===== src/rtl/mux8_sched_pkg.sv =====
// Shared definitions for the 8:1 mux round-robin scheduler.
// Holds the requester/select sizes, the FSM state type and the one-hot decode helper.
package mux8_sched_pkg;

  localparam int N_REQ = 8;
  localparam int SEL_W = 3;

  typedef enum logic {
    IDLE  = 1'b0,
    GRANT = 1'b1
  } state_t;

  // The OR-accumulate is exact only for one-hot or all-zero inputs.
  function automatic logic [SEL_W-1:0] onehot_to_idx(input logic [N_REQ-1:0] onehot);
    logic [SEL_W-1:0] idx;
    idx = '0;
    for (int i = 0; i < N_REQ; i++) begin
      if (onehot[i]) idx = idx | SEL_W'(i);
    end
    return idx;
  endfunction

endpackage


===== src/rtl/rr_pick8.sv =====
// Combinational round-robin picker: first set request after ptr, wrapping modulo 8.
// One index can be excluded, except when it is the only request.
module rr_pick8
  import mux8_sched_pkg::*;
(
  input  logic [N_REQ-1:0] req,
  input  logic [SEL_W-1:0] ptr,
  input  logic             excl_en,
  input  logic [SEL_W-1:0] excl_idx,
  output logic             any,
  output logic [SEL_W-1:0] idx
);

  logic [N_REQ-1:0] excl_mask;
  logic [N_REQ-1:0] masked;
  logic [N_REQ-1:0] eligible;
  logic [SEL_W-1:0] cand;
  logic             found;

  always_comb begin
    excl_mask = excl_en ? (N_REQ'(1) << excl_idx) : '0;
    masked    = req & ~excl_mask;
    eligible  = (|masked) ? masked : req;
    any       = |eligible;
    idx       = '0;
    found     = 1'b0;
    cand      = '0;
    // k == N_REQ wraps back onto ptr itself, so it is searched last.
    for (int k = 1; k <= N_REQ; k++) begin
      cand = ptr + SEL_W'(k);
      if (!found && eligible[cand]) begin
        idx   = cand;
        found = 1'b1;
      end
    end
  end

endmodule


===== src/rtl/mux8_rr_scheduler.sv =====
// Round-robin owner of the shared 8:1 mux select: grants one requester for a burst of
// up to BURST_LEN accepted beats, with a valid/ready handshake to the consumer.
module mux8_rr_scheduler
  import mux8_sched_pkg::*;
#(
  parameter int BURST_LEN = 4,
  parameter int BEAT_W    = 4
) (
  input  logic             clk,
  input  logic             rst_n,
  input  logic             en,
  input  logic [N_REQ-1:0] req,
  input  logic             out_ready,
  output logic [N_REQ-1:0] gnt,
  output logic [SEL_W-1:0] sel,
  output logic             out_valid,
  output logic             busy
);

  state_t             state, state_n;
  logic [N_REQ-1:0]   gnt_n;
  logic [SEL_W-1:0]   sel_n;
  logic [SEL_W-1:0]   ptr, ptr_n;
  logic [BEAT_W-1:0]  beat_cnt, beat_cnt_n;
  logic               transfer;
  logic               last_beat;
  logic               withdraw;
  logic               rel;
  logic               pick_any;
  logic [SEL_W-1:0]   pick_idx;
  logic [N_REQ-1:0]   pick_vec;
  logic               do_grant;

  assign busy      = (state == GRANT);
  assign out_valid = busy & req[sel];
  assign transfer  = out_valid & out_ready;
  assign last_beat = transfer && (beat_cnt == BEAT_W'(BURST_LEN - 1));
  assign withdraw  = busy && !req[sel];
  assign rel       = last_beat || withdraw;
  assign pick_vec  = N_REQ'(1) << pick_idx;
  assign do_grant  = en && pick_any;

  // A burst that ran to length hands priority away; a withdrawn requester has no request to exclude.
  rr_pick8 u_pick (
    .req      (req),
    .ptr      (ptr),
    .excl_en  (last_beat),
    .excl_idx (sel),
    .any      (pick_any),
    .idx      (pick_idx)
  );

  always_comb begin
    state_n    = state;
    gnt_n      = gnt;
    sel_n      = sel;
    ptr_n      = ptr;
    beat_cnt_n = beat_cnt;
    case (state)
      IDLE: begin
        if (do_grant) begin
          state_n    = GRANT;
          gnt_n      = pick_vec;
          sel_n      = onehot_to_idx(pick_vec);
          ptr_n      = pick_idx;
          beat_cnt_n = '0;
        end
      end
      GRANT: begin
        if (rel && do_grant) begin
          gnt_n      = pick_vec;
          sel_n      = onehot_to_idx(pick_vec);
          ptr_n      = pick_idx;
          beat_cnt_n = '0;
        end else if (rel) begin
          // sel keeps its last value so the mux select never moves while idle.
          state_n    = IDLE;
          gnt_n      = '0;
          beat_cnt_n = '0;
        end else if (transfer) begin
          beat_cnt_n = beat_cnt + 1'b1;
        end
      end
      default: begin
        state_n = IDLE;
        gnt_n   = '0;
      end
    endcase
  end

  always_ff @(posedge clk or negedge rst_n) begin
    if (!rst_n) begin
      state    <= IDLE;
      gnt      <= '0;
      sel      <= '0;
      ptr      <= SEL_W'(N_REQ - 1);
      beat_cnt <= '0;
    end else begin
      state    <= state_n;
      gnt      <= gnt_n;
      sel      <= sel_n;
      ptr      <= ptr_n;
      beat_cnt <= beat_cnt_n;
    end
  end

endmodule


===== config.mk =====
export PLATFORM = ihp-sg13g2
export DESIGN_NAME = mux8_rr_scheduler
export DESIGN_NICKNAME = d
export VERILOG_FILES = /design/src/rtl/mux8_sched_pkg.sv /design/src/rtl/rr_pick8.sv /design/src/rtl/mux8_rr_scheduler.sv
export SDC_FILE = /design/constraint.sdc
export NUM_CORES = 1
export LEC_CHECK = 0
export ABC_AREA = 0
export ABC_CLOCK_PERIOD_IN_PS = 7400
export BUFFER_PORTS_ARGS = -buffer_cell sg13g2_buf_1
export CAP_MARGIN = 0
export CELL_PAD_IN_SITES_DETAIL_PLACEMENT = 1
export CELL_PAD_IN_SITES_GLOBAL_PLACEMENT = 2
export CORE_ASPECT_RATIO = 0.75
export CORE_MARGIN = 20
export CORE_UTILIZATION = 40
export CTS_CLUSTER_DIAMETER = 120
export DETAILED_ROUTE_END_ITERATION = 10
export PLACE_DENSITY = 0.93
export RECOVER_POWER = 100
export SLEW_MARGIN = 20
export SYNTH_ARGS = -nofsm -noshare
export SYNTH_HDL_FRONTEND = slang
export SYNTH_SLANG_ARGS = --single-unit

===== constraint.sdc =====
create_clock -name clk -period 7.4 [get_ports clk]
set_clock_uncertainty 0.1 [all_clocks]
set_input_delay 0.37 -clock clk [delete_from_list [all_inputs] [get_ports clk]]
set_output_delay 0.37 -clock clk [all_outputs]
set_load 0.02 [all_outputs]

===== ihp-sg13g2_excerpts/config.mk =====
# From ihp-sg13g2/config.mk (excerpt)
# A value set with ?= is a default, which the design's own settings replace.
export DONT_USE_CELLS += \
sg13g2_lgcp_1 \
sg13g2_sighold \
sg13g2_slgcp_1 \
sg13g2_dfrbp_2
export IO_PLACER_V ?= Metal2
export IO_PLACER_H ?= Metal3
export MIN_ROUTING_LAYER    ?= Metal2
export MAX_ROUTING_LAYER    ?= Metal5

===== ihp-sg13g2_excerpts/tech.lef =====
# From ihp-sg13g2/lef/sg13g2_tech.lef (excerpt)
LAYER Metal1
  TYPE ROUTING ;
  DIRECTION HORIZONTAL ;
  PITCH 0.42 ;
  WIDTH 0.16 ;
END Metal1
LAYER Metal2
  TYPE ROUTING ;
  DIRECTION VERTICAL ;
  PITCH 0.48 ;
  WIDTH 0.20 ;
END Metal2
LAYER Metal3
  TYPE ROUTING ;
  DIRECTION HORIZONTAL ;
  PITCH 0.42 ;
  WIDTH 0.20 ;
END Metal3
LAYER Metal4
  TYPE ROUTING ;
  DIRECTION VERTICAL ;
  PITCH 0.48 ;
  WIDTH 0.20 ;
END Metal4
LAYER Metal5
  TYPE ROUTING ;
  DIRECTION HORIZONTAL ;
  PITCH 0.42 ;
  WIDTH 0.20 ;
END Metal5
# From ihp-sg13g2/lef/sg13g2_stdcell.lef (excerpt)
SITE CoreSite
  CLASS CORE ;
  SIZE 0.48 BY 3.78 ;
END CoreSite

===== ihp-sg13g2_excerpts/setRC.tcl =====
# From ihp-sg13g2/setRC.tcl (excerpt)
# kohm/um and pF/um, for estimates until the routed wires are extracted.
set_layer_rc -layer Metal2 -resistance 2.53519E-03 -capacitance 1.69121E-04
set_layer_rc -layer Metal3 -resistance 1.54329E-03 -capacitance 1.82832E-04
set_layer_rc -layer Metal4 -resistance 6.31424E-04 -capacitance 1.66454E-04
set_layer_rc -layer Metal5 -resistance 6.84051E-04 -capacitance 8.57431E-05
set_wire_rc -signal -resistance 2.07259E-03 -capacitance 1.73072E-04
set_wire_rc -clock -resistance 2.48603E-03 -capacitance 1.44812E-04

===== ihp-sg13g2_excerpts/cells.lib =====
/* Excerpt of the cell library that the flow read, with its values unchanged. Cells: for some kinds
   of gate, the type with the most total area after synthesis (run 1). It also covers part of the
   worst setup path after synthesis (run 1). Some of that path's arcs have their delay table, with
   only the index points near the path's slews and loads. Where several tables fit an arc's edges,
   the slowest sets its delay; tables that set no delay on this path are left out. The other tables
   are samples, cut to their first index points. Other cells, attributes and tables are omitted. */
/* ihp-sg13g2/lib/sg13g2_stdcell_typ_1p20V_25C.lib */
library (sg13g2_stdcell_typ_1p20V_25C) {
  delay_model : table_lookup;
  capacitive_load_unit (1,pf);
  leakage_power_unit : "1pW";
  time_unit : "1ns";
  voltage_unit : "1V";
  nom_temperature : 25;
  nom_voltage : 1.2;
  operating_conditions (sg13g2_stdcell_typ_1p20V_25C) {
    process : 1;
    temperature : 25;
    voltage : 1.2;
  }
  lu_table_template (TIMING_DELAY_7x7ds1) {
    variable_1 : input_net_transition;
    variable_2 : total_output_net_capacitance;
  }
  power_lut_template (passive_POWER_7x1ds1) {
    variable_1 : input_transition_time;
  }
  cell (sg13g2_a221oi_1) {
    area : 14.5152;
    pin (Y) {
      direction : "output";
      function : "!((A1*A2)+(B1*B2)+C1)";
      max_capacitance : 0.3;
      timing () {
        related_pin : "A2";
        timing_sense : negative_unate;
        timing_type : combinational;
        when : "(A1 * B1 * !B2 * !C1)";
        cell_rise (TIMING_DELAY_7x7ds1) {
          index_1 ("0.0186, 0.0966, 0.174, 0.3294");
          index_2 ("0.001, 0.0234");
          values ( \
            "0.118621, 0.318279", \
            "0.148888, 0.349803", \
            "0.16945, 0.373222", \
            "0.200227, 0.415539" \
          );
        }
      }
    }
    pin (A1) {
      direction : "input";
      capacitance : 0.00296655;
    }
    pin (A2) {
      direction : "input";
      capacitance : 0.00300247;
    }
    pin (B1) {
      direction : "input";
      capacitance : 0.00292453;
    }
    pin (B2) {
      direction : "input";
      capacitance : 0.00302059;
    }
    pin (C1) {
      direction : "input";
      capacitance : 0.0028559;
    }
  }
  cell (sg13g2_buf_1) {
    area : 7.2576;
    cell_leakage_power : 110.317;
    pin (X) {
      direction : "output";
      function : "A";
      max_capacitance : 0.3;
    }
    pin (A) {
      direction : "input";
      capacitance : 0.00226339;
    }
  }
  cell (sg13g2_buf_4) {
    area : 14.5152;
    pin (X) {
      direction : "output";
      function : "A";
      max_capacitance : 1.2;
      timing () {
        related_pin : "A";
        timing_sense : positive_unate;
        timing_type : combinational;
        cell_fall (TIMING_DELAY_7x7ds1) {
          index_1 ("0.0186, 0.0966, 0.174");
          index_2 ("0.001, 0.0936, 0.156");
          values ( \
            "0.0624446, 0.126646, 0.162059", \
            "0.0998451, 0.165055, 0.200625", \
            "0.124525, 0.191821, 0.227359" \
          );
        }
      }
    }
    pin (A) {
      direction : "input";
      capacitance : 0.00370215;
    }
  }
  cell (sg13g2_dfrbpq_1) {
    area : 48.9888;
    cell_leakage_power : 510.516;
    pin (Q) {
      direction : "output";
      function : "IQ";
      max_capacitance : 0.3;
    }
    pin (CLK) {
      direction : "input";
      capacitance : 0.00276968;
      internal_power () {
        rise_power (passive_POWER_7x1ds1) {
          index_1 ("0.0186, 0.0966, 0.174");
          values ( \
            "0.0110468, 0.0106605, 0.0106869" \
          );
        }
      }
    }
    pin (D) {
      direction : "input";
      capacitance : 0.00141962;
    }
    pin (RESET_B) {
      direction : "input";
      capacitance : 0.00508666;
    }
    ff (IQ,IQN) {
      clear : "RESET_B'";
      clocked_on : "CLK";
      next_state : "D";
    }
  }
  cell (sg13g2_mux2_1) {
    area : 18.144;
    pin (X) {
      direction : "output";
      function : "(!S*A0)+(S*A1)";
      max_capacitance : 0.3;
      timing () {
        related_pin : "A1";
        timing_sense : positive_unate;
        timing_type : combinational;
        cell_fall (TIMING_DELAY_7x7ds1) {
          index_1 ("0.0186, 0.0966");
          index_2 ("0.001, 0.0234");
          values ( \
            "0.0969935, 0.171768", \
            "0.128675, 0.204437" \
          );
        }
      }
    }
    pin (A0) {
      direction : "input";
      capacitance : 0.00278055;
    }
    pin (A1) {
      direction : "input";
      capacitance : 0.00288461;
    }
    pin (S) {
      direction : "input";
      capacitance : 0.00505031;
    }
  }
  cell (sg13g2_mux4_1) {
    area : 38.1024;
    cell_leakage_power : 464.975;
    pin (X) {
      direction : "output";
      function : "(A0*(!S0*!S1))+(A1*(S0*!S1))+(A2*(!S0*S1))+(A3*(S0*S1))";
      max_capacitance : 0.3;
    }
    pin (A0) {
      direction : "input";
      capacitance : 0.0027824;
    }
    pin (A1) {
      direction : "input";
      capacitance : 0.00275974;
    }
    pin (A2) {
      direction : "input";
      capacitance : 0.00278105;
    }
    pin (A3) {
      direction : "input";
      capacitance : 0.00284281;
    }
    pin (S0) {
      direction : "input";
      capacitance : 0.00824878;
    }
    pin (S1) {
      direction : "input";
      capacitance : 0.00501805;
    }
  }
  cell (sg13g2_nor2_1) {
    area : 7.2576;
    cell_leakage_power : 82.9235;
    pin (Y) {
      direction : "output";
      function : "!(A+B)";
      max_capacitance : 0.3;
    }
    pin (A) {
      direction : "input";
      capacitance : 0.00304068;
    }
    pin (B) {
      direction : "input";
      capacitance : 0.00291906;
    }
  }
  cell (sg13g2_nor3_2) {
    area : 16.3296;
    pin (Y) {
      direction : "output";
      function : "!(A+B+C)";
      max_capacitance : 0.6;
      timing () {
        related_pin : "C";
        timing_sense : negative_unate;
        timing_type : combinational;
        cell_fall (TIMING_DELAY_7x7ds1) {
          index_1 ("0.0966, 0.174, 0.3294");
          index_2 ("0.001, 0.0468");
          values ( \
            "0.0433905, 0.121461", \
            "0.0543906, 0.156197", \
            "0.0677191, 0.208145" \
          );
        }
      }
    }
    pin (A) {
      direction : "input";
      capacitance : 0.00575969;
    }
    pin (B) {
      direction : "input";
      capacitance : 0.0057518;
    }
    pin (C) {
      direction : "input";
      capacitance : 0.00557185;
    }
  }
  cell (sg13g2_o21ai_1) {
    area : 9.072;
    cell_leakage_power : 126.64;
    pin (Y) {
      direction : "output";
      function : "!((A1+A2)*B1)";
      max_capacitance : 0.3;
      timing () {
        related_pin : "A2";
        timing_sense : negative_unate;
        timing_type : combinational;
        cell_rise (TIMING_DELAY_7x7ds1) {
          index_1 ("0.0186, 0.0966");
          index_2 ("0.001, 0.0234, 0.039");
          values ( \
            "0.0584838, 0.216364, 0.323736", \
            "0.0878974, 0.251992, 0.359716" \
          );
        }
      }
    }
    pin (A1) {
      direction : "input";
      capacitance : 0.00337155;
    }
    pin (A2) {
      direction : "input";
      capacitance : 0.0033406;
    }
    pin (B1) {
      direction : "input";
      capacitance : 0.00320963;
    }
  }
}

After elaboration in Yosys (flattened, before gate mapping)
Cells that the tools add are included.

Divide/modulo/power cells: 0. Bitwise operators: 5. Multiply operators: 0. Shift operators: 2. Reductions and logical operators: 25. Muxes and demuxes: 76. Order comparisons: 9. Equal/unequal tests: 5. Add/subtract/negate cells: 8.

Operators with widths (count): $mux 3 (28); $mux 8 (5); $lt 3x4->1 const B (9); $bmux 1 s3 (9); $mux 1 (21); $mux 4 (4); $pmux 8 s2 (1); $reduce_or 8->1 (2); $shl 1x3->8 const A (2); $add 3x3->3 const B (4); $pmux 3 s2 (2); $logic_and 1x1->1 (11); $and 8x8->8 (1); $logic_not 1->1 (8); $mux 2 (4); $not 8->8 (1); $pmux 4 s2 (1); $add 3x2->3 const B (2); $reduce_and 2->1 (3); $add 4x1->4 const B (1); $eq 4x2->1 const B (1); $ne 4x1->1 const B (1); $add 3x1->3 const B (1); $ne 3x1->1 const B (1); 6 further kinds (7).

Memories kept: 0. ROM bits: 0. Bits in latches: 0. RAM bits: 0. Bits in registers: 19. Input bits: 12. Output and inout port bits: 13.

Logic depth before layout (Yosys ltp)
Gate-level depths: netlist (run 1).

Word-level depth: 48. Depth in mapped cells: 19.

By module
A second synthesis (run 1) with hierarchy kept.

Cell total of the unflattened synthesis: 300. Area total of the unflattened synthesis: 3987.6 µm².

Modules (own cells, without submodules): rr_pick8 (times used 1, sequential area each 0.0 µm², cells each 193, area an instance 2167.8 µm²); mux8_rr_scheduler (times used 1, sequential area each 930.8 µm², cells each 107, area an instance 1819.8 µm²).

Worst setup path after synthesis (run 1)
No wires, ideal clock.

Kind: input to register. From: input out_ready. To: register sel[1]. Arrival: 2.591 ns. Setup slack: 4.587 ns. Cell stages on the path: 16. Cells stage by stage: nand2b_1 nor4_2 nand3b_1 a221oi_1 buf_2 o21ai_1 buf_1 mux4_1 a221oi_1 nor3_2 and3_1 o21ai_1 nand2_1 mux4_1 buf_4 mux2_1.

Word-level cells in the longest chain between the ends: 42. Elaborated cells between the ends (all ways): 79. Classes of those cells: eq/ne (2); shift (1); mux (52); bitwise (3); reduce/logical (21).

Ends and longest elaborated chain: from (decl) (RTL line mux8_rr_scheduler.sv:13) `input logic out_ready,`; $and 1x1->1 (*) (RTL line mux8_rr_scheduler.sv:36) `assign transfer = out_valid & out_ready;`; $logic_and 1x1->1 (*) (RTL line mux8_rr_scheduler.sv:37) `assign last_beat = transfer && (beat_cnt == BEAT_W'(BURST_LEN - 1));`; $mux 8 (RTL line rr_pick8.sv:21) `excl_mask = excl_en ? (N_REQ'(1) << excl_idx) : '0;`; $not 8->8 (RTL line rr_pick8.sv:22) `masked = req & ~excl_mask;`; $and 8x8->8 (RTL line rr_pick8.sv:22); $reduce_or 8->1 (RTL line rr_pick8.sv:23) `eligible = (|masked) ? masked : req;`; $mux 8 (RTL line rr_pick8.sv:23); $bmux 1 s3 (RTL line rr_pick8.sv:31) `if (!found && eligible[cand]) begin`; [23 not listed]; $shl 1x3->8 (RTL line mux8_rr_scheduler.sv:40) `assign pick_vec = N_REQ'(1) << pick_idx;`; $mux 2 (RTL line mux8_sched_pkg.sv:18) `if (onehot[i]) idx = idx | SEL_W'(i);`; $mux 3, on equally long branches (RTL line mux8_rr_scheduler.sv:70, mux8_rr_scheduler.sv:61); $mux 3 (RTL line mux8_rr_scheduler.sv:59) `case (state)`; $mux 2 (RTL line mux8_sched_pkg.sv:18); $mux 3 (4 in series) (RTL line mux8_sched_pkg.sv:18); $mux 3, on equally long branches (RTL line mux8_rr_scheduler.sv:70, mux8_rr_scheduler.sv:61); $pmux 3 s2 (RTL line mux8_rr_scheduler.sv:59); to (signal assigned) (RTL line mux8_rr_scheduler.sv:101) `sel <= sel_n;`; to (decl) (RTL line mux8_rr_scheduler.sv:15) `output logic [SEL_W-1:0] sel,`.

Mark *: on every way between the ends. The rest lies on a longest branch, timed or not. The select of a mux whose other input is x is not followed. A chain may end at the register's enable or synchronous reset.

Worst setup path in the final report (run 1)
From: register sel[0]. To: register gnt[3].

Word-level cells in the longest chain between the ends: 37. Elaborated cells between the ends (all ways): 69. Classes of those cells: eq/ne (2); shift (2); mux (38); bitwise (4); reduce/logical (23).

Ends and longest elaborated chain: $bmux 1 s3 (RTL line mux8_rr_scheduler.sv:35, mux8_rr_scheduler.sv:38); $mux 1 (not written as such) (RTL line mux8_rr_scheduler.sv:35, mux8_rr_scheduler.sv:38); $and 1x1->1 (RTL line mux8_rr_scheduler.sv:35) `assign out_valid = busy & req[sel];`; $and 1x1->1 (RTL line mux8_rr_scheduler.sv:36); $logic_and 1x1->1 (RTL line mux8_rr_scheduler.sv:37); $mux 8 (RTL line rr_pick8.sv:21); $not 8->8 (RTL line rr_pick8.sv:22); $and 8x8->8 (RTL line rr_pick8.sv:22); [21 not listed]; $logic_and 1x1->1 (RTL line rr_pick8.sv:31); $mux 1 (RTL line rr_pick8.sv:31); $logic_not 1->1 (RTL line rr_pick8.sv:31); $logic_and 1x1->1 (RTL line rr_pick8.sv:31); $mux 3 (RTL line rr_pick8.sv:31); $shl 1x3->8 (RTL line mux8_rr_scheduler.sv:40); $mux 8, on equally long branches (RTL line mux8_rr_scheduler.sv:70, mux8_rr_scheduler.sv:61); $pmux 8 s2 (RTL line mux8_rr_scheduler.sv:59); to (signal assigned) (RTL line mux8_rr_scheduler.sv:100) `gnt <= gnt_n;`; to (decl) (RTL line mux8_rr_scheduler.sv:14) `output logic [N_REQ-1:0] gnt,`.

Parallel ways exist; a longest one is shown, timed or not. The select of a mux whose other input is x is not followed.

Use of the excerpt's cells after synthesis (run 1)
Cells by type: dfrbpq_1 (count 19, area 930.8 µm²); o21ai_1 (count 48, area 435.5 µm²); nor2_1 (count 38, area 275.8 µm²); mux4_1 (count 7, area 266.7 µm²); buf_1 (count 30, area 217.7 µm²); a221oi_1 (count 14, area 203.2 µm²); mux2_1 (count 9, area 163.3 µm²); nor3_2 (count 1, area 16.3 µm²); buf_4 (count 1, area 14.5 µm²); other types (24) (count 209, area 1955.8 µm²); all cells (count 376, area 4479.6 µm²).

Cell delays on the worst setup path before layout (run 1)
No wires, ideal clock.

Kind: input to register. Arrival at the input port: 0.3700 ns.

Arcs: nand2b_1 (timing arc B to Y, edges rise to fall, input slew 0.0000 ns, fanout 2, output load 0.0087 pF, arc delay 0.0637 ns, output arrival 0.4337 ns); nor4_2 (timing arc C to Y, edges fall to rise, input slew 0.0644 ns, fanout 8, output load 0.0249 pF, arc delay 0.2497 ns, output arrival 0.6834 ns); nand3b_1 (timing arc C to Y, edges rise to fall, input slew 0.2679 ns, fanout 3, output load 0.0088 pF, arc delay 0.1733 ns, output arrival 0.8567 ns); a221oi_1 (timing arc A2 to Y, edges fall to rise, input slew 0.1186 ns, fanout 1, output load 0.0027 pF, arc delay 0.1697 ns, output arrival 1.0264 ns); buf_2 (timing arc A to X, edges rise to rise, input slew 0.1058 ns, fanout 4, output load 0.0191 pF, arc delay 0.1246 ns, output arrival 1.1510 ns); o21ai_1 (timing arc A1 to Y, edges rise to fall, input slew 0.0529 ns, fanout 1, output load 0.0022 pF, arc delay 0.0636 ns, output arrival 1.2146 ns); buf_1 (timing arc A to X, edges fall to fall, input slew 0.0373 ns, fanout 10, output load 0.0273 pF, arc delay 0.1249 ns, output arrival 1.3395 ns); mux4_1 (timing arc A2 to X, edges fall to fall, input slew 0.0916 ns, fanout 4, output load 0.0115 pF, arc delay 0.2377 ns, output arrival 1.5772 ns); a221oi_1 (timing arc A2 to Y, edges fall to rise, input slew 0.0657 ns, fanout 4, output load 0.0142 pF, arc delay 0.2547 ns, output arrival 1.8319 ns); nor3_2 (timing arc C to Y, edges rise to fall, input slew 0.2440 ns, fanout 3, output load 0.0080 pF, arc delay 0.0786 ns, output arrival 1.9105 ns); and3_1 (timing arc C to X, edges fall to fall, input slew 0.0585 ns, fanout 1, output load 0.0032 pF, arc delay 0.0945 ns, output arrival 2.0050 ns); o21ai_1 (timing arc A2 to Y, edges fall to rise, input slew 0.0237 ns, fanout 3, output load 0.0093 pF, arc delay 0.1189 ns, output arrival 2.1238 ns); nand2_1 (timing arc B to Y, edges rise to fall, input slew 0.1286 ns, fanout 1, output load 0.0028 pF, arc delay 0.0746 ns, output arrival 2.1985 ns); mux4_1 (timing arc A3 to X, edges fall to fall, input slew 0.0482 ns, fanout 1, output load 0.0036 pF, arc delay 0.1924 ns, output arrival 2.3909 ns); buf_4 (timing arc A to X, edges fall to fall, input slew 0.0427 ns, fanout 10, output load 0.0299 pF, arc delay 0.0941 ns, output arrival 2.4850 ns); mux2_1 (timing arc A1 to X, edges fall to fall, input slew 0.0381 ns, fanout 1, output load 0.0014 pF, arc delay 0.1063 ns, output arrival 2.5914 ns).

Arrival: 2.5914 ns. Data required time: 7.1781 ns. Setup slack: 4.5867 ns.

==> results by stage, run 1 <==
Status:
- The flow ran to the end, and the final reports show no timing, DRC or antenna violations.

Layout:
- Counting the fill cells in the layout gives ~840.
- For this run, the share of the core covered by cells in the final layout is 0.440.
- In the final layout, flip-flops and latches occupy a little over 900 um^2.
- In the final layout, the share of cells above drive strength 1 is 0.0174.
- The final layout contains 416 nets.
- The number of antenna repair diodes is 0.
- The area taken by multi-input logic gates is between 3000 and 4000 um^2.
- Relative to the synthesized area, the layout overhead comes to 4.17%.

Critical path:
- Along the worst path, the maximum fanout reaches 8.
- The type of origin of the critical path is a flip-flop.
- The setup slack of the worst register-to-register path is 3640 ps.
- The sort of element at the end of the critical path is a flip-flop.
- The capture point of the worst reg-to-reg path is gnt[3].
- The data arrival at the endpoint of the critical path is approximately 3700 ps.
- The critical path is of the reg -> reg type.
- The worst endpoint required time is 7370 ps.
- Counting cells, the worst reg-to-reg path comes to 17.
- The worst flop-to-flop path startpoint is sel[0].

Synth:
- The most common cell in the synthesized netlist is sg13g2_o21ai_1.
- Of the total synthesized cell area, the portion taken by XOR and XNOR cells is 0.00972.
- Synthesis produced 376 cells.
- The count of distinct cell types in the synthesized netlist is 33.
- Measured against the total synthesized area, the mux share comes to 0.0960.
- The share of the Yosys chip area taken by registers is 0.208.
- In the synthesized netlist, the cells that appear most often are sg13g2_o21ai_1 (48), sg13g2_nor2_1 (38), sg13g2_buf_1 (30), sg13g2_nand2_1 (30), sg13g2_and2_1 (23).
- The number of nets in the synthesized netlist is approximately 390.
- The synthesized-area fraction occupied by and/or/nand/nor cells is 0.371.
- The cell taking the most area after synthesis is sg13g2_dfrbpq_1.
- The synthesized design contains 19 register bits.
- The prevailing post-synth register cell is sg13g2_dfrbpq_1.
- Yosys attributes the largest share of cell area to sg13g2_dfrbpq_1 (21%), sg13g2_o21ai_1 (9.7%), sg13g2_nor2_1 (6.2%).
- The summed instance area of the synthesized netlist is about 4500 um^2.
- For this run, the number of Yosys warnings is 1.
- The post-synthesis compound-gate area fraction is 0.223.
- The combinational family with the most area after synthesis is simple AND/OR/NAND/NOR gates.
- The fraction of synthesized cell area taken by the top area cell type is 0.208.
- Averaged over all synthesized cells, the footprint is 11.9 um^2.

Min path:
- The number of cells on the worst hold path is 2.
- The type of the tightest min-delay check is reg -> reg.
- The startpoint identified for the worst hold timing path is gnt[1].
- For hold timing, the worst endpoint is gnt[1].

Clock network:
- TritonCTS built the clock tree.
- The buffer type at the clock tree root is sg13g2_buf_4.
- The H-tree was split into 2 levels.
- The clock passes through at most 2 buffers.
- In this run, CTS created clock tree buffers numbering 5.
- Counting every sink on the clock net gives 19.
- The number of buffers inserted to repair setup after CTS is 0.
- After clock tree synthesis, the clock-pin slew on the worst setup and hold paths is roughly 40 ps.
- The count of hold-fix buffers inserted at cts is 0.
- The post-cts gate resize count is 0.
- The worst-skew pair later-pin latency is between 150 and 200 ps.

Pwr:
- Of the total power, the clock network draws 0.060.
- The share of total power dissipated in combinational logic is 0.671.
- The switching power of the nets is around 0.37 mW.
- The internal power of the cells totals 0.429 mW.
- Of the total power, registers draw 0.268.
- Summed over all cells, the static leakage comes to 341 nW.
- The peak supply drop is 0.00180 V.
- The fraction of power spent switching nets is 0.466.
- In this run the power density over the cells is about 170 nW/um^2.

Run:
- Max-cap violations in this run came to 0.

Routing:
- The mean number of vias per cell is slightly below 7.
- The per-cell routed wire length is roughly 29 um.
- The number of DRC markers in iteration 0 is ~130.
- Summing over every cut layer, the via total after detailed routing is ~2800.
- The pre-antenna-repair detailed-routing pass consisted of 5 iterations.
- After detailed routing, the wire length on Metal2 is 5.41 mm.
- Summed over all nets, wire length on Metal4 after detailed routing comes to slightly above 200 um.
- In the detailed route, the total length drawn on Metal3 is 5.90 mm.
- After detailed routing, the number of remaining DRC violations is 0.
- The post-detailed-routing wire length is 11.5 mm.
- In this run the remaining antenna-violating nets after routing total 0.

Floorplanning:
- The flow inserted 0 tap cells.
- From left edge to right edge, the die measures approximately 160 um.
- The die extent in y is 132 um.
- The core region area is 10600 um^2.
- The number of placed I/O pins is 25.
- The initial cell density of the core is 0.423.
- The initialized floorplan defines 23 standard-cell rows.
- The die footprint is ~21000 um^2.

Global routing:
- For this run, global-route usage on Metal4 was measured as 0.
- In the global route stage, Metal2 resource usage came out at 0.161.
- The Metal3 capacity usage during global routing is 0.132.
- Entering global routing, the biggest net connects 9 pins.
- The via count of the first global-routing pass came to approximately 3000.
- The wire length of the first global-routing pass is 18.6 mm.
- For this run the aggregate overflow at the end of global routing stands at 0.
- The most crowded layer after global routing is Metal2.
- The overall track demand over capacity in global routing is 0.0726.
- The number of antenna violations at the first check in global routing is 0.

Timing:
- Hold is met by 186 ps.
- The setup violation total in the final timing report is 0.
- The total count of hold-check failures in the final report is 0.
- The final cycle utilization of the critical path is 0.509.
- The final total negative setup slack is 0 ps.
- The measured slew at the worst slew-check pin is 506 ps.
- Setup repair after global routing left no endpoint under its margin.
- The worst slew slack as a fraction of its limit is 0.798.
- For this run, the top clock speed supported by timing is about 270 MHz.
- Counting I/O delays and the setup requirement, the final critical path takes roughly 3800 ps.
- The max-slew violation count is 0.
- The max-fanout violation count is 0.

Place:
- The placer's final routability congestion estimate is ~0.5.
- Detailed placement ended at an HPWL of about 9.5 mm.
- The number of buffers inserted by port buffering is 24.
-- kinds of logic (layout without fill, tap and decap cells) --
family / count (synthesis) / in the layout
xor+xnor: 3 / 3
flops: 19 / 19
buf+inv: 56 / 83
simple gates: 185 / 185
compound gates: 97 / 97
mux: 16 / 16
-- flip-flops by register name (all words and copies together) (netlist names) --
| register | count |
|---|---|
| beat_cnt | 4 |
| busy | 1 |
| gnt | 8 |
| ptr | 3 |
| sel | 3 |
-- placed cells by master, fill, tap and decap left out --
| cell | netlist | final |
|---|---|---|
| sg13g2_a21oi_1 | 21 | 21 |
| sg13g2_dfrbpq_1 | 19 | 19 |
| sg13g2_mux2_1 | 9 | 9 |
| sg13g2_and3_1 | 4 | 4 |
| sg13g2_nand2b_1 | 12 | 12 |
| sg13g2_inv_1 | 17 | 18 |
| sg13g2_nand2_2 | 1 | 1 |
| sg13g2_xor2_1 | 1 | 1 |
| sg13g2_buf_4 | 1 | 5 |
| sg13g2_a22oi_1 | 4 | 4 |
| sg13g2_nor4_2 | 1 | 1 |
| sg13g2_nor2_1 | 38 | 38 |
| sg13g2_nand3_1 | 13 | 13 |
| sg13g2_nand2_1 | 30 | 30 |
| sg13g2_or4_1 | 4 | 4 |
| sg13g2_mux4_1 | 7 | 7 |
| sg13g2_nor4_1 | 5 | 5 |
| sg13g2_or3_1 | 1 | 1 |
| sg13g2_and2_1 | 23 | 23 |
| sg13g2_buf_1 | 30 | 60 |
| sg13g2_xnor2_1 | 2 | 2 |
| sg13g2_nand3b_1 | 4 | 4 |
| sg13g2_and4_1 | 1 | 1 |
| sg13g2_a21o_1 | 10 | 10 |
| sg13g2_nor3_1 | 13 | 14 |
| sg13g2_or2_1 | 10 | 10 |
| sg13g2_nand4_1 | 10 | 10 |
| sg13g2_nor2b_1 | 14 | 14 |
| sg13g2_o21ai_1 | 48 | 48 |
| sg13g2_a221oi_1 | 14 | 14 |
-- cell type report --
cell class,count,area share
flip-flops and latches,19,0.199
inverters,17,0.0198
repair buffers,60,0.0933
clock inverters,1,0.00117
clock buffers,5,0.0156
multi-input cells,301,0.671
-- metrics by stage --
step	total power, mW	setup WS, ps	cell area, um^2	std cells
after global routing	0.862	3350	4670	403
final	0.804	3640	4670	403
after floorplan	0.627	4590	4480	376
after CTS	0.801	3750	4670	403
after detailed placement	0.752	3630	4600	397
after global placement	0.732	3710	4600	397
-- layer usage --
| layer | share of wire | vias to the layer above |
|---|---|---|
| Metal4 | 0.018 | 0 |
| Metal1 | - | 1397 |
| Metal3 | 0.51 | 39 |
| Metal2 | 0.47 | 1320 |
| Metal5 | 0 | - |
-- critical path, cell delays in order, from the launching register on --
cell and delay [ps]:
sg13g2_dfrbpq_1 260, sg13g2_buf_1 220, sg13g2_mux2_1 150, sg13g2_nor2b_1 70, sg13g2_nor4_1 330, sg13g2_buf_1 210, sg13g2_buf_1 160, sg13g2_nand3_1 190
sg13g2_o21ai_1 380, sg13g2_mux4_1 330, sg13g2_a221oi_1 170, sg13g2_nor3_1 200, sg13g2_and3_1 170, sg13g2_o21ai_1 100, sg13g2_nand2_1 80, sg13g2_mux4_1 200
sg13g2_buf_1 170, sg13g2_a21o_1 140
-- power groups by stage --
stage | sequential (mW) | clock [mW] | combinational [mW]
final | 0.216 | 0.0485 | 0.539
after global routing | 0.219 | 0.0538 | 0.589
after CTS | 0.216 | 0.0494 | 0.536
after detailed placement | 0.217 | 0 | 0.535
after global placement | 0.216 | 0 | 0.516
after floorplan | 0.214 | 0 | 0.413
-- worst max-delay path by stage --
stage                     startpoint  endpoint  slack, ps
after global placement     out_ready    gnt[3]       3710
after detailed placement   out_ready    gnt[3]       3630
after global routing          sel[1]    gnt[4]       3350
after CTS                     sel[1]    gnt[3]       3750
after floorplan            out_ready    sel[1]       4590
final                         sel[0]    gnt[3]       3640
Power figures use the tool's default switching activity.
==> run 2: changes to the inputs <==
Settings changed: ABC_CLOCK_PERIOD_IN_PS 7400 to 3600, CORE_UTILIZATION 40 to 38, PLACE_DENSITY 0.93 to 0.89.
Clock period 7.4 ns to 3.6 ns, I/O delays scaled along.
==> run 2 against run 1 <==
Flip-flop and latch count stayed put. Power is 110% higher. Combinational power is 110% higher. Utilization is 2.2 points lower. Via count is 1.3% higher. Sequential power is 100% higher. Hold slack worse by 57 ps. Worst setup slack worse by 3400 ps. Routed wire length is 3.0% higher. Sequential share of layout area is 0.31 points lower. Critical path type unchanged. Largest power group unchanged. Highest routed layer unchanged.
==> results by stage, run 2 (same netlist as run 1, synthesis figures left out) <==
Status:
- Outcome: finished clean (unchanged).

Pwr:
- The power density relative to cell area came to 352 nW/um^2 (was 172 nW/um^2).
- The switching power of the nets is 0.775 mW (was 0.374 mW).
- The post-route total power is 1.67 mW (was 0.804 mW).
- The share of total power in sequential cells came to 0.265 (was 0.268).
- The design internal power came to 0.892 mW (was 0.429 mW).
- The peak supply drop was 0.00391 V (was 0.00180 V).
- The fraction of power spent switching nets came to 0.465 (was 0.466).
- The clock power share is 0.059 (was 0.060).
- The combinational cell fraction of total power is 0.676 (was 0.671).
- The leakage dissipation is 383 nW (was 341 nW).

Min path:
- The worst min-delay path startpoint is out_ready (was gnt[1]).
- The endpoint with the worst hold slack is beat_cnt[0] (was gnt[1]).
- The number of cells on the worst hold path came to 3 (was 2).
- The type of the tightest min-delay check was in -> reg (was reg -> reg).

Timing:
- The fmax is 296 MHz (was 266 MHz).
- The minimum period implied by the final worst setup slack is 3380 ps (was 3760 ps).
- The max-fanout violation count was 0 (unchanged).
- The max-slew violation count is 0 (unchanged).
- The measured slew at the worst slew-check pin came to 352 ps (was 506 ps).
- RSZ-0062 raised after global routing: no (unchanged).
- The final total negative setup slack is 0 ps (unchanged).
- The post-route worst hold slack is 129 ps (was 186 ps).
- The worst slew slack as a fraction of its limit is 0.860 (was 0.798).
- The final cycle utilization of the critical path is 0.939 (was 0.509).
- The total count of hold-check failures in the final report is 0 (unchanged).
- The setup violation total in the final timing report is 0 (unchanged).

Clock network:
- The CTS tree was done (unchanged).
- The H-tree depth reported by CTS came to 2 (unchanged).
- The maximum buffer depth of the clock tree is 2 (unchanged).
- The buffer type at the clock tree root is sg13g2_buf_4 (unchanged).
- The worst-skew pair later-pin latency is 190 ps (about the same).
- The count of hold-fix buffers inserted at cts is 0 (unchanged).
- The clock net sink count is 19 (unchanged).
- The number of clock buffers inserted by TritonCTS was 5 (unchanged).
- The clock edge transition at the registers on the reported setup and hold paths is 40 ps (about the same).

Routing:
- The remaining number of nets flagged by the antenna check after routing came to 0 (unchanged).
- The number of DRC markers in iteration 0 is 167 (was 134).
- The total via count after detailed routing is 2793 (was 2756).
- The post-detailed-routing wire length is 11.9 mm (was 11.5 mm).
- The total iterations of the first detailed-routing run was 4 (was 5).
- The DRC violations left was 0 (unchanged).
- The mean number of vias per cell was 6.78 (was 6.84).
- The per-cell routed wire length came to 28.8 um (was 28.6 um).

Place:
- The number of buffers inserted by port buffering is 24 (unchanged).
- The placer's final routability congestion estimate is 0.482 (was 0.493).
- The post-place instance area is 4660 um^2 (was 4600 um^2).
- The half-perimeter wire length of the detailed placement result came to 9.95 mm (was 9.52 mm).

Critical path:
- The worst endpoint required time is 3560 ps (was 7370 ps).
- The setup slack of the worst register-to-register path is 220 ps (was 3640 ps).
- The worst flop-to-flop path startpoint is sel[1] (was sel[0]).
- The cell repeated most along the worst path is sg13g2_buf_1 (unchanged).
- The number of buffers and inverters on the critical path is 4 (unchanged).
- The capture point of the worst reg-to-reg path was gnt[0] (was gnt[3]).
- The logic depth of the worst register-to-register path was 17 (unchanged).
- The sort of element at the end of the critical path is a flip-flop (unchanged).
- The family with the most delay on the worst path is compound AO/OA/AOI/OAI gates (was simple AND/OR/NAND/NOR gates).
- The largest driver fanout on the critical path is 8 (unchanged).
- The type of origin of the critical path was a flip-flop (unchanged).
- The master of the slowest instance on the critical path is sg13g2_a221oi_1 (was sg13g2_o21ai_1).
- The kind of critical path is reg -> reg (unchanged).
- Cell Chain, Critical Path: buf_1 > nor2b_1 > a221oi_1 > or4_1 > a221oi_1 > buf_1 > buf_1 > o21ai_1 > mux4_1 > a221oi_1 > nor3_2 > and3_1 > o21ai_1 > nand2_1 > mux4_1 > buf_1 > o21ai_1 (was buf_1 > mux2_1 > nor2b_1 > nor4_1 > buf_1 > buf_1 > nand3_1 > o21ai_1 > mux4_1 > a221oi_1 > nor3_1 > and3_1 > o21ai_1 > nand2_1 > mux4_1 > buf_1 > a21o_1).
- The data arrival at the endpoint of the critical path was 3340 ps (was 3730 ps).
- The peak per-stage delay on the critical path came to 310 ps (was 380 ps).

Global routing:
- The total congestion overflow is 0 (unchanged).
- The overall track demand over capacity in global routing is 0.0719 (was 0.0726).
- The number of antenna violations at the first check in global routing was 0 (unchanged).
- The wire length of the first global-routing pass is 18.6 mm (unchanged).
- The maximum number of pins on one net before global-route repair is 9 (unchanged).
- The via count of the first global-routing pass is 2909 (was 3003).

Layout:
- The final instance area came to 4740 um^2 (was 4670 um^2).
- The count of fill cells added during filler insertion is 889 (was 837).
- Registers with the most flip-flops: gnt x8, beat_cnt x4 (unchanged).
- The register with the highest flop count is gnt (unchanged).
- The share of cells above drive strength 1 was 0.0194 (was 0.0174).
- Most frequent cells in the layout: sg13g2_buf_1 (69), sg13g2_o21ai_1 (48), sg13g2_nor2_1 (38) (was sg13g2_buf_1 (60), sg13g2_o21ai_1 (48), sg13g2_nor2_1 (38)).
- The area taken by multi-input logic gates came to 3140 um^2 (was 3130 um^2).
- The most frequent standard cell in the layout excluding fill and tap cells is sg13g2_buf_1 (unchanged).
- The combined flip-flop and latch cell area came to 931 um^2 (unchanged).
- The flip-flop count of the largest register, all copies and words added is 8 (unchanged).
- The number of nets in the final layout is 425 (was 416).
- The number of antenna repair diodes is 0 (unchanged).
- The area growth from synthesis to layout was 5.79% (was 4.17%).

Floorplanning:
- The die footprint was 22200 um^2 (was 21400 um^2).
- The number of well taps is 0 (unchanged).
- The die outline width was 165 um (was 162 um).
- The initial cell density of the core is 0.396 (was 0.423).
- The cell row count is 24 (was 23).
- The number of placed I/O pins came to 25 (unchanged).
- The core region area is 11300 um^2 (was 10600 um^2).
- The die extent in y is 134 um (was 132 um).

Run:
- The max capacitance violation total is 0 (unchanged).
## run 2: cell type report
type / instances / area share
clock buffer: 5 / 0.0153
sequential: 19 / 0.196
inverter: 17 / 0.0195
timing repair buffer: 69 / 0.106
clock inverter: 1 / 0.00115
multi-input combinational: 301 / 0.662
## run 2: timing repair
item / 4_1_cts / 5_1_grt
hold endpoints to repair: 0 / 0
setup buffers: 0 / 0
setup endpoints to repair: 0 / 1
resized for setup: 0 / 0
## run 2: layer usage
metal / share of wire / wire, um / up-vias / track usage
Metal5: 0 / 0 / - / 0
Metal4: 0.013 / 157 / 0 / 0
Metal3: 0.51 / 6090 / 37 / 0.132
Metal2: 0.47 / 5620 / 1338 / 0.158
Metal1: - / - / 1418 / -
## run 2: worst max-delay path by stage
stage	slack (ps)	end	cells after the start	start
2_1_floorplan	880	sel[1]	16	sel[0]
3_3_place_gp	440	gnt[3]	17	sel[1]
3_5_place_dp	260	gnt[0]	17	sel[1]
4_1_cts	220	gnt[0]	17	sel[1]
5_1_grt	8	gnt[0]	17	sel[1]
6_report	220	gnt[0]	17	sel[1]
## run 2: metrics by stage
stage / util / setup slack, ps / instances
floorplan: - / 884 / 376
global placement: 0.412 / 443 / 406
detailed placement: 0.412 / 264 / 406
CTS: 0.419 / 222 / 412
global route: 0.419 / 7.52 / 412
finish: 0.419 / 218 / 412
## run 2: tightest hold or removal path, cell delays in order
cell and delay, ps:
sg13g2_buf_1 80, sg13g2_nand3b_1 70, sg13g2_o21ai_1 50
## run 2: power by group through the flow
stage          combinational (mW)  sequential (mW)  clock [mW]
2_1_floorplan               0.849            0.440           0
3_3_place_gp                 1.08            0.441           0
3_5_place_dp                 1.11            0.445           0
4_1_cts                      1.12            0.442       0.103
5_1_grt                      1.23            0.450       0.109
6_report                     1.13            0.442      0.0992
